**src/rtl/aes_gcm_sequencer.sv**
```systemverilog
// Purpose : Sequences one AES-GCM message (INIT, AAD blocks, PT blocks, LEN) into issue slots for a non-stalling AES/GHASH pipeline.
// Latency : 1 cycle from an accepted AAD/PT transfer, or from the INIT/LEN state cycle, to its registered o_valid slot.
// Backpr. : o_aad_ready/o_pt_ready depend on state only; a cycle without a transfer issues an empty slot and holds all state.
//
// Ports:
//   clk, rst                       clock, synchronous active-high reset
//   i_start, i_iv                  message start pulse (accepted in IDLE only) and 96-bit IV
//   i_aad_blocks, i_pt_blocks      full 128-bit block counts, captured with i_start
//   i_aad/_valid, o_aad_ready      AAD block stream
//   i_pt/_valid, o_pt_ready        plaintext block stream
//   o_valid, o_phase               issue slot strobe and phase tag (1 INIT, 2 AAD, 3 PT, 4 LEN)
//   o_h .. o_instance_size         128-bit pipeline operands, zero when o_valid is low
//   o_busy, o_done                 message in flight / one-cycle completion pulse
module aes_gcm_sequencer #(
  parameter int N_BLK_W = 16
) (
  input  logic               clk,
  input  logic               rst,
  input  logic               i_start,
  input  logic [95:0]        i_iv,
  input  logic [N_BLK_W-1:0] i_aad_blocks,
  input  logic [N_BLK_W-1:0] i_pt_blocks,
  input  logic [127:0]       i_aad,
  input  logic               i_aad_valid,
  output logic               o_aad_ready,
  input  logic [127:0]       i_pt,
  input  logic               i_pt_valid,
  output logic               o_pt_ready,
  output logic               o_valid,
  output logic [2:0]         o_phase,
  output logic [127:0]       o_h,
  output logic [127:0]       o_encrypted_j0,
  output logic [127:0]       o_encrypted_cb,
  output logic [127:0]       o_aad,
  output logic [127:0]       o_plain_text,
  output logic [127:0]       o_instance_size,
  output logic               o_busy,
  output logic               o_done
);

  typedef enum logic [2:0] {
    S_IDLE = 3'd0,
    S_INIT = 3'd1,
    S_AAD  = 3'd2,
    S_PT   = 3'd3,
    S_LEN  = 3'd4,
    S_DONE = 3'd5
  } state_e;

  state_e state_q, state_d;

  // Message context
  logic [95:0]        iv_q, iv_d;
  logic [N_BLK_W-1:0] aad_cnt_q, aad_cnt_d;   // original counts, kept for the LEN slot
  logic [N_BLK_W-1:0] pt_cnt_q, pt_cnt_d;
  logic [N_BLK_W-1:0] aad_rem_q, aad_rem_d;   // blocks still to accept
  logic [N_BLK_W-1:0] pt_rem_q, pt_rem_d;
  logic [31:0]        ctr_q, ctr_d;           // inc32 counter word of the counter block

  // Registered slot outputs
  logic         valid_q, valid_d;
  logic [2:0]   phase_q, phase_d;
  logic [127:0] h_q, h_d;
  logic [127:0] j0_q, j0_d;
  logic [127:0] cb_q, cb_d;
  logic [127:0] aad_q, aad_d;
  logic [127:0] pt_q, pt_d;
  logic [127:0] size_q, size_d;
  logic         busy_q, busy_d;
  logic         done_q, done_d;

  logic start_acc;
  logic aad_xfer;
  logic pt_xfer;
  logic [63:0] aad_bits;
  logic [63:0] pt_bits;

  assign o_aad_ready = (state_q == S_AAD);
  assign o_pt_ready  = (state_q == S_PT);

  assign start_acc = (state_q == S_IDLE) && i_start;
  assign aad_xfer  = o_aad_ready && i_aad_valid;
  assign pt_xfer   = o_pt_ready && i_pt_valid;

  // Block counts to bit lengths (x128)
  assign aad_bits = 64'(aad_cnt_q) << 7;
  assign pt_bits  = 64'(pt_cnt_q) << 7;

  // State register
  always_ff @(posedge clk) begin
    if (rst) begin
      state_q <= S_IDLE;
    end else begin
      state_q <= state_d;
    end
  end

  // Next-state logic
  always_comb begin
    state_d = state_q;
    case (state_q)
      S_IDLE: if (i_start) state_d = S_INIT;
      S_INIT: begin
        if (aad_cnt_q != '0)     state_d = S_AAD;
        else if (pt_cnt_q != '0) state_d = S_PT;
        else                     state_d = S_LEN;
      end
      S_AAD: begin
        if (aad_xfer && (aad_rem_q == N_BLK_W'(1))) begin
          state_d = (pt_cnt_q != '0) ? S_PT : S_LEN;
        end
      end
      S_PT: begin
        if (pt_xfer && (pt_rem_q == N_BLK_W'(1))) state_d = S_LEN;
      end
      S_LEN:   state_d = S_DONE;
      S_DONE:  state_d = S_IDLE;
      default: state_d = S_IDLE;
    endcase
  end

  // Context next-state: capture on start, count down on transfers
  always_comb begin
    iv_d      = iv_q;
    aad_cnt_d = aad_cnt_q;
    pt_cnt_d  = pt_cnt_q;
    aad_rem_d = aad_rem_q;
    pt_rem_d  = pt_rem_q;
    ctr_d     = ctr_q;
    if (start_acc) begin
      iv_d      = i_iv;
      aad_cnt_d = i_aad_blocks;
      pt_cnt_d  = i_pt_blocks;
      aad_rem_d = i_aad_blocks;
      pt_rem_d  = i_pt_blocks;
      ctr_d     = 32'd2;            // counter 1 is reserved for J0
    end
    if (aad_xfer) aad_rem_d = aad_rem_q - N_BLK_W'(1);
    if (pt_xfer) begin
      pt_rem_d = pt_rem_q - N_BLK_W'(1);
      ctr_d    = ctr_q + 32'd1;     // wraps in the low word only
    end
  end

  // Output logic: slot contents for the next cycle
  always_comb begin
    valid_d = 1'b0;
    phase_d = 3'd0;
    h_d     = '0;
    j0_d    = '0;
    cb_d    = '0;
    aad_d   = '0;
    pt_d    = '0;
    size_d  = '0;
    done_d  = (state_q == S_DONE);
    // Busy covers the done-pulse cycle as well as the message itself
    busy_d  = (state_d != S_IDLE) || (state_q == S_DONE);
    case (state_q)
      S_INIT: begin
        valid_d = 1'b1;
        phase_d = 3'd1;
        j0_d    = {iv_q, 32'd1};
        cb_d    = {iv_q, 32'd1};
      end
      S_AAD: begin
        if (aad_xfer) begin
          valid_d = 1'b1;
          phase_d = 3'd2;
          aad_d   = i_aad;
        end
      end
      S_PT: begin
        if (pt_xfer) begin
          valid_d = 1'b1;
          phase_d = 3'd3;
          pt_d    = i_pt;
          cb_d    = {iv_q, ctr_q};
        end
      end
      S_LEN: begin
        valid_d = 1'b1;
        phase_d = 3'd4;
        size_d  = {aad_bits, pt_bits};
      end
      default: ;
    endcase
  end

  // Context and output registers
  always_ff @(posedge clk) begin
    if (rst) begin
      iv_q      <= '0;
      aad_cnt_q <= '0;
      pt_cnt_q  <= '0;
      aad_rem_q <= '0;
      pt_rem_q  <= '0;
      ctr_q     <= '0;
      valid_q   <= 1'b0;
      phase_q   <= 3'd0;
      h_q       <= '0;
      j0_q      <= '0;
      cb_q      <= '0;
      aad_q     <= '0;
      pt_q      <= '0;
      size_q    <= '0;
      busy_q    <= 1'b0;
      done_q    <= 1'b0;
    end else begin
      iv_q      <= iv_d;
      aad_cnt_q <= aad_cnt_d;
      pt_cnt_q  <= pt_cnt_d;
      aad_rem_q <= aad_rem_d;
      pt_rem_q  <= pt_rem_d;
      ctr_q     <= ctr_d;
      valid_q   <= valid_d;
      phase_q   <= phase_d;
      h_q       <= h_d;
      j0_q      <= j0_d;
      cb_q      <= cb_d;
      aad_q     <= aad_d;
      pt_q      <= pt_d;
      size_q    <= size_d;
      busy_q    <= busy_d;
      done_q    <= done_d;
    end
  end

  assign o_valid         = valid_q;
  assign o_phase         = phase_q;
  assign o_h             = h_q;
  assign o_encrypted_j0  = j0_q;
  assign o_encrypted_cb  = cb_q;
  assign o_aad           = aad_q;
  assign o_plain_text    = pt_q;
  assign o_instance_size = size_q;
  assign o_busy          = busy_q;
  assign o_done          = done_q;

endmodule

```
**config.mk**
```make
export PLATFORM = asap7
export DESIGN_NAME = aes_gcm_sequencer
export DESIGN_NICKNAME = d
export VERILOG_FILES = /design/src/rtl/aes_gcm_sequencer.sv
export SDC_FILE = /design/constraint.sdc
export NUM_CORES = 1
export LEC_CHECK = 0
export ABC_AREA = 1
export BUFFER_PORTS_ARGS = -buffer_cell BUFx4_ASAP7_75t_R
export CAP_MARGIN = 30
export CORE_AREA = 1 1 39.4 39.6
export CORNER = TC
export CTS_CLUSTER_SIZE = 12
export DETAILED_ROUTE_END_ITERATION = 7
export DIE_AREA = 0 0 40.4 40.6
export PLACE_DENSITY = 0.59
export SLEW_MARGIN = 20
export SYNTH_ARGS = -nofsm -noshare
export SYNTH_HDL_FRONTEND = slang
export SYNTH_SLANG_ARGS = --single-unit
```
**constraint.sdc**
```tcl
# times in ps, capacitances in fF
create_clock -name clk -period 250 [get_ports clk]
set_input_delay 12.5 -clock clk [delete_from_list [all_inputs] [get_ports clk]]
set_output_delay 12.5 -clock clk [all_outputs]
set_load 2 [all_outputs]
```
==> results of run 1 <==
## power by group through the flow
stage | clock, uW | sequential (uW) | combinational (uW)
detailed placement | 0 | 3820 | 1230
floorplan | 0 | 3820 | 825
global placement | 0 | 3820 | 1220
CTS | 3270 | 3730 | 1640
finish | 3270 | 3740 | 2030
global route | 3400 | 3740 | 2110
## per-layer routing
layer	vias up	wire length (um)	track usage [%]
M1	14620	-	-
M2	19740	4993	19.12
M3	3369	7499	18.12
M4	1017	2143	3.960
M5	0	1087	4.226
M6	0	0	0
M7	-	0	0
## synthesized netlist by cell type (all sizes together), types with 7 or more instances
master	number	area, um2
AOI21	35	4.082
OR2	11	0.9623
OAI21	19	2.216
BUF	400	29.92
DFFHQN	714	208.2
OR3	13	1.137
AND2	168	14.70
AO21	48	4.199
OA211	10	1.166
NOR2	231	20.38
OA21	237	24.19
NAND2	107	9.419
AND3	278	24.32
INV	695	30.46
XOR2	7	1.123
## registers in the layout, indices dropped and copies added, names as in the netlist, 16 cells and up
register / cells
iv_q: 96
o_encrypted_j0: 97
ctr_q: 32
o_instance_size: 32
o_encrypted_cb: 128
o_aad: 128
o_plain_text: 128
aad_cnt_q: 16
aad_rem_q: 16
pt_cnt_q: 16
pt_rem_q: 16
## metrics by stage
| step | worst slack (ps) | hold slack [ps] | setup TNS (ps) | util [%] |
|---|---|---|---|---|
| global placement | -33.54 | 40.77 | -9759 | 33.47 |
| floorplan | -24.46 | 15.78 | -3083 | - |
| finish | -42.89 | 9.326 | -13716 | 47.07 |
| CTS | -38.10 | -51.67 | -9822 | 41.27 |
| global route | -52.73 | 0.04034 | -20487 | 47.07 |
| detailed placement | -31.53 | 41.00 | -10150 | 33.47 |
## kinds of logic (layout without fill, tap and decap cells)
logic type             count (synthesis)  count (layout)
AO/OA/AOI/OAI                        370             370
XOR/XNOR                               9               9
buffers and inverters               1095            3946
flip-flops                           714             714
other                                  1             255
AND/OR/NAND/NOR                      828             829
## cell type report
| cell class | instances | area, um2 |
|---|---|---|
| Clock buffer | 71 | 21.26 |
| Timing Repair Buffer | 3173 | 282.8 |
| Tie cell | 255 | 11.15 |
| Tap cell | 356 | 10.38 |
| Fill cell | 5587 | 778.1 |
| Clock inverter | 7 | 2.989 |
| Inverter | 695 | 30.95 |
| Multi-Input combinational cell | 1208 | 124.1 |
| Sequential cell | 714 | 208.2 |
## path summary, 6_finish.rpt
check | cells after the start | startpoint | end | slack, ps
max reg2reg | 9 | state_q[1] | o_encrypted_cb[76] | -43
min reg2reg | 1 | iv_q[34] | o_encrypted_cb[66] | 42
max | 9 | state_q[1] | o_encrypted_cb[76] | -43
min | 6 | i_iv[89] | iv_q[89] | 9
## tightest hold or removal path: stages
cell,delay [ps]
BUFx2_ASAP7_75t_R,17
BUFx2_ASAP7_75t_R,19
BUFx2_ASAP7_75t_R,19
BUFx4_ASAP7_75t_R,24
BUFx2_ASAP7_75t_R,18
OA21x2_ASAP7_75t_R,22
## layout by cell type (no fill, tap or decap), types with 4 or more instances in the layout
cell / Yosys / routed
NAND3x1_ASAP7_75t_R: 5 / 5
BUFx8_ASAP7_75t_R: 0 / 9
INVx1_ASAP7_75t_R: 691 / 679
AND2x2_ASAP7_75t_R: 168 / 94
AND4x1_ASAP7_75t_R: 5 / 4
BUFx4f_ASAP7_75t_R: 1 / 5
AO21x1_ASAP7_75t_R: 48 / 47
INVx3_ASAP7_75t_R: 0 / 7
AOI21x1_ASAP7_75t_R: 35 / 35
DFFHQNx1_ASAP7_75t_R: 714 / 714
NOR2x1_ASAP7_75t_R: 228 / 161
OA21x2_ASAP7_75t_R: 237 / 237
TIELOx1_ASAP7_75t_R: 1 / 255
BUFx12f_ASAP7_75t_R: 0 / 87
BUFx3_ASAP7_75t_R: 4 / 174
OAI22x1_ASAP7_75t_R: 4 / 4
BUFx6f_ASAP7_75t_R: 9 / 70
NAND2x1_ASAP7_75t_R: 106 / 86
INVx2_ASAP7_75t_R: 4 / 5
OAI21x1_ASAP7_75t_R: 19 / 19
BUFx2_ASAP7_75t_R: 386 / 1923
OR3x1_ASAP7_75t_R: 13 / 13
AND2x4_ASAP7_75t_R: 0 / 74
OA211x2_ASAP7_75t_R: 10 / 10
AO22x1_ASAP7_75t_R: 6 / 6
OR2x2_ASAP7_75t_R: 11 / 11
BUFx16f_ASAP7_75t_R: 0 / 61
XOR2x2_ASAP7_75t_R: 7 / 7
NOR3x1_ASAP7_75t_R: 5 / 4
AOI22x1_ASAP7_75t_R: 6 / 6
NAND2x2_ASAP7_75t_R: 1 / 21
NOR2x2_ASAP7_75t_R: 3 / 71
BUFx4_ASAP7_75t_R: 0 / 912
AND3x1_ASAP7_75t_R: 278 / 275
## what timing repair did
item / in CTS / in global routing
gates cloned: 37 / 13
pin swaps: 38 / 39
setup endpoints to repair: 644 / 681
setup buffers: 50 / 35
resized for setup: 290 / 143
hold buffers: 907 / 1016
hold endpoints to repair: 500 / 346
==> results.ini, run 1 <==
[run_status]
status = finished, violations left
failed_checks = negative setup slack

[setup_path]
worst_ep_required_time_ps = 341
startpoint_type = flop
arrival_ps = 384
worst_setup_path_end_kind = flop
maximum_fanout_count_along_the_critical_path = 8
crit_path_kind = reg2reg
cp.buffers_inverters = 5
critical_path_cell_list = INVx2, BUFx3, AND3x4, NAND2x2, AO21x2, BUFx12f, BUFx12f, BUFx6f, NOR2x1
max_stage_delay_ps = 57
critPathSlowestCell = DFFHQNx1_ASAP7_75t_R
timing.critical_path.max_delay_family = buffers and inverters
crit_path_frequent_cell = BUFx12f_ASAP7_75t_R

[layout]
layout.nets = 6505
final_design_area_no_fill_um2 = 691.9
antenna_cells = 0
flow.area_growth_from_synthesis_pct = 80.75
drive_gt1_share_pct = 62.13
stdcell_count = 6479

[floorplanning]
initial_utilization_pct = 26.04
fp.dieArea_um2 = 1640
floorplan.die.width_um = 40.40
coreArea_um2 = 1470
design.portCount = 1165
num_rows = 142
fp.dieH_um = 40.60

[logic_synthesis]
synthDistinctLibCells = 35
synth-warning-count = 1
xor_xnor_portion_of_the_synthesized_cell_area_pct = 0.3771
synth.yosys.seq_area_share_pct = 54.39
post_synth_and_or_nand_nor_area_fraction_pct = 19.31
ys_async_sr_fraction_pct = 0
ys_seq_elements = 714
yosys.area_share.adder_pct = 0
synthesized_area_fraction_occupied_by_ao_oa_aoi_and_oai_cells_pct = 10.14
syn_inst = 3017
synth.cell_area_um2 = 382.8
dominantRegCellSynth = DFFHQNx1_ASAP7_75t_R
combinational_family_with_the_most_area_after_synthesis = simple AND/OR/NAND/NOR gates
postSynthAreaPerCell_um2 = 0.1269

[sta]
finalCritPeriodShare_pct = 117.2
achievable-frequency_mhz = 3414
maxSlewHeadroom_pct = 43.45
rsz_0062_raised_after_global_routing = true
period_needed_ps = 292.9
hold_violations = 0
finalSetupViolations = 640
final_setup_margin_ps = -42.89
actual_transition_at_the_worst_max_transition_pin_ps = 181.0
clock_skew_ps = 13.97
timing_max_transition_violations_final = 0

[global_routing]
via_count_of_the_first_global_routing_pass = 30900
grt_util_all_layers_pct = 9.241
grt-ovfl-total = 0
grt_max_degree = 74
global_route_wire_length_before_repair_um = 18500

[placed_design]
dpl_cell_area_um2 = 492.0
detailedPlacementHpwl_um = 9372
numPortBuffers = 909
place_inst = 4353
gpl.final_weighted_congestion = 0.5880

[detailed_routing]
first_pass_iters = 4
route.detailed.drc = 0
ant_nets = 0
post_drt_wl_per_cell_um = 2.427
drtIter0Drc = 579
routed_via_density = 5.981
finalWirelength_um = 15720
dr_total_vias = 38750

[min_path]
min_path_type = in2reg

[power_and_ir_drop]
seq_power_share_pct = 41.4
power_per_cell_area_nw_per_um2 = 13060
switching_share_pct = 26.36
power_switching_uw = 2382
power.share.combinational_pct = 22.5
power.ir.vdd_worst_mv = 6.276
power_report.internal_total_uw = 6655
static-leakage-power_uw = 0.7566
p_total_uw = 9038
power.share.clock_pct = 36.2

[clock_network]
clk-insertion-delay-late_ps = 110
cts-buffers-inserted = 69
ctsRootBufferMaster = BUFx8_ASAP7_75t_R
h-tree-depth = 3
cts_tree = done
clk_pin_slew_worst_paths_ps = 14
ctsLongestPathBuffers = 3
numClockSinks = 714

[run]
maxCapViolations = 0

Power figures use the tool's default switching activity.
==> inputs of run 2 (changes only) <==
--- a/config.mk
+++ b/config.mk
@@ -5,15 +5,15 @@
 export SDC_FILE = /design/constraint.sdc
 export NUM_CORES = 1
 export LEC_CHECK = 0
-export ABC_AREA = 1
+export ABC_AREA = 0
 export BUFFER_PORTS_ARGS = -buffer_cell BUFx4_ASAP7_75t_R
 export CAP_MARGIN = 30
-export CORE_AREA = 1 1 39.4 39.6
+export CORE_AREA = 2.5 2.5 37.1 37.3
 export CORNER = TC
 export CTS_CLUSTER_SIZE = 12
 export DETAILED_ROUTE_END_ITERATION = 7
-export DIE_AREA = 0 0 40.4 40.6
-export PLACE_DENSITY = 0.59
+export DIE_AREA = 0 0 39.6 39.8
+export PLACE_DENSITY = 0.66
 export SLEW_MARGIN = 20
 export SYNTH_ARGS = -nofsm -noshare
 export SYNTH_HDL_FRONTEND = slang
==> run 2 against run 1 <==
The flow still finishes with violations (negative setup slack). Maximum frequency is 0.22% lower. Synthesized area decreased by 3.1%. Final cell count shrank 7.3%. Sequential cell count did not move. First-iteration DRC count rose by 48%. Register-to-register slack about the same. Critical path type unchanged. Critical endpoint is now ctr_q[31]. Largest cell class unchanged. Largest power group unchanged.
==> results.ini, run 2 <==
[run_status]
status = finished, violations left
failed_checks = negative setup slack

[sta]
rsz_0062_raised_after_global_routing = true
hold_violations = 0
maxSlewHeadroom_pct = 1.325
actual_transition_at_the_worst_max_transition_pin_ps = 315.8
clock_skew_ps = 13.69
finalSetupViolations = 676
achievable-frequency_mhz = 3407
period_needed_ps = 293.5
finalCritPeriodShare_pct = 117.4
total_negative_slack_for_setup_checks_ps = -15679
timing_max_transition_violations_final = 0
final_setup_margin_ps = -43.54

[min_path]
min_path_type = in2reg
whs_path_depth = 6
min_to = o_plain_text[61]
min-delay-start = i_pt[61]

[logic_synthesis]
synth.yosys.seq_area_share_pct = 56.13
synth_top_area_share_pct = 56.13
synth_most_common_cell = DFFHQNx1_ASAP7_75t_R
synth-warning-count = 1
synth.cell_area_um2 = 370.9
syn_inst = 2808
netlist.top_cell.by_area = DFFHQNx1_ASAP7_75t_R
ys_seq_elements = 714
dominantRegCellSynth = DFFHQNx1_ASAP7_75t_R
ys_async_sr_fraction_pct = 0
synthDistinctLibCells = 36
synth_common_cells = 714 x DFFHQNx1_ASAP7_75t_R, 559 x INVx1_ASAP7_75t_R, 411 x BUFx2_ASAP7_75t_R
postSynthAreaPerCell_um2 = 0.1321
synthTopCellsByArea = DFFHQNx1_ASAP7_75t_R 56%, BUFx2_ASAP7_75t_R 8.1%, AND3x1_ASAP7_75t_R 7.1%

[global_routing]
grt-ovfl-total = 0
grt_util_all_layers_pct = 10.31
global_route_wire_length_before_repair_um = 19580
grt_max_degree = 119
via_count_of_the_first_global_routing_pass = 29730

[detailed_routing]
drtIter0Drc = 856
first_pass_iters = 4
route.detailed.drc = 0
routed_via_density = 6.361
dr_total_vias = 38190
finalWirelength_um = 17230
post_drt_wl_per_cell_um = 2.870
ant_nets = 0
wl_m2_um = 5172
wl_m4_um = 3528
wl_m3_um = 7309

[layout]
finalCoreUtilization_pct = 54.18
fillCellCount = 4415
antenna_cells = 0
flow.area_growth_from_synthesis_pct = 74.45
final_design_area_no_fill_um2 = 647.1
layout.cells.most_common = BUFx2_ASAP7_75t_R
sequential_cell_area_um2 = 208.2
multi_input_area_um2 = 114.3
layout.cells.most_common_list = 1,775 x BUFx2_ASAP7_75t_R, 909 x BUFx4_ASAP7_75t_R, 713 x DFFHQNx1_ASAP7_75t_R
stdcell_count = 6004
layout.nets = 6066
drive_gt1_share_pct = 59.04

[setup_path]
ff2ff_path_depth = 7
startpoint_type = flop
worst_r2r_start = state_q[0]
cp.buffers_inverters = 3
rrSetupSlack_ps = -44
max_stage_delay_ps = 68
arrival_ps = 385
crit_path_kind = reg2reg
critPathSlowestCell = DFFHQNx2_ASAP7_75t_R
crit_path_frequent_cell = BUFx6f_ASAP7_75t_R
worst_setup_path_end_kind = flop
timing.critical_path.max_delay_family = simple AND/OR/NAND/NOR gates
worst_ep_required_time_ps = 341
maximum_fanout_count_along_the_critical_path = 8
critical_path_cell_list = BUFx6f, OR4x1, BUFx6f, OR4x1, BUFx6f, OA211x2, OA21x2
reg2reg_to = ctr_q[31]

[placed_design]
numPortBuffers = 909
place_inst = 4086
gpl.final_weighted_congestion = 0.5793
dpl_cell_area_um2 = 477.5
detailedPlacementHpwl_um = 10650

[floorplanning]
fp.dieH_um = 39.80
design.portCount = 1165
floorplan.die.width_um = 39.60
num_rows = 128
initial_utilization_pct = 31.06
fp.dieArea_um2 = 1576
coreArea_um2 = 1194

[clock_network]
clk-insertion-delay-late_ps = 107
numClockSinks = 714
clk_pin_slew_worst_paths_ps = 12
cts-buffers-inserted = 69
ctsLongestPathBuffers = 3
cts_tree = done
ctsRootBufferMaster = BUFx8_ASAP7_75t_R
h-tree-depth = 3

[power_and_ir_drop]
static-leakage-power_uw = 0.6699
power.ir.vdd_worst_mv = 6.376
power_per_cell_area_nw_per_um2 = 13090

[run]
maxCapViolations = 0

run 2: cell count changes after synthesis, moves of 19 or more:
cell / previous run / this run
AND2x2_ASAP7_75t_R: 168 / 14
AND3x1_ASAP7_75t_R: 278 / 301
AND4x1_ASAP7_75t_R: 5 / 24
AO21x1_ASAP7_75t_R: 48 / 28
BUFx2_ASAP7_75t_R: 386 / 411
INVx1_ASAP7_75t_R: 691 / 559
NAND2x1_ASAP7_75t_R: 106 / 140
NOR2x1_ASAP7_75t_R: 228 / 258
OA211x2_ASAP7_75t_R: 10 / 140
OA21x2_ASAP7_75t_R: 237 / 43
OR3x1_ASAP7_75t_R: 13 / 34
run 2: per-stage QoR:
stage / worst slack, ps / hold WS (ps) / total power, uW
after floorplan: -53.85 / 15.07 / 4419
after global placement: -47.35 / 40.05 / 4731
after detailed placement: -45.94 / 40.28 / 4737
after CTS: -43.37 / -49.88 / 8109
after global routing: -52.70 / -1.303 / 8639
final: -43.54 / 6.399 / 8469
run 2: where the power goes:
part,total (uW),internal (uW),switching [uW]
registers,3730,3600,126
logic,1560,905,658
clock network,3180,1800,1380
total,8470,6310,2160
run 2: final cells by class:
class | instances | area share (%)
clock buffer | 70 | 3.235
tie | 255 | 1.724
sequential | 714 | 32.18
inverter | 559 | 3.794
clock inverter | 7 | 0.3447
multi-input combinational | 1119 | 17.66
timing repair buffer | 2959 | 39.62
tap | 321 | 1.446
run 2: how the worst max path moves through the flow:
| stage | start | to | slack, ps | cells after the start |
|---|---|---|---|---|
| floorplan | ctr_q[12] | ctr_q[30] | -54 | 5 |
| global placement | ctr_q[11] | ctr_q[30] | -47 | 5 |
| detailed placement | ctr_q[11] | ctr_q[30] | -46 | 5 |
| CTS | state_q[2] | ctr_q[17] | -43 | 8 |
| global route | state_q[0] | ctr_q[25] | -53 | 7 |
| finish | state_q[0] | ctr_q[31] | -44 | 7 |
run 2: what timing repair did:
action	in CTS	in global routing
setup buffers	26	26
gates resized for setup	55	127
hold buffers	841	934
hold endpoints to repair	431	351
pin swaps	30	16
gates cloned	10	8
endpoints found under the setup margin	696	711
run 2: logic make-up (layout without fill, tap and decap cells):
group / count (synthesis) / count (layout) / share of synthesized area (%)
and+or+nand+nor: 829 / 831 / 20.02
other: 1 / 255 / 0.01179
DFF: 714 / 714 / 56.13
AOI/OAI and AO/OA: 285 / 285 / 8.883
xor gates and xnor gates: 3 / 3 / 0.1297
buffers and inverters: 976 / 3595 / 14.83
run 2: layer usage:
metal  track usage, %  vias up  share of wire (%)
M7                  0        -              0.093
M1                  -    13890                  -
M5              3.866       26                6.7
M3              18.27     4112                 42
M2              20.08    19300                 30
M4              9.017      854                 20
M6                  0        6               0.25
run 2: tightest hold or removal path: stages:
cell and delay [ps]:
BUFx2_ASAP7_75t_R 16, BUFx2_ASAP7_75t_R 18, BUFx2_ASAP7_75t_R 17, BUFx4_ASAP7_75t_R 24, BUFx2_ASAP7_75t_R 18, AND3x1_ASAP7_75t_R 16
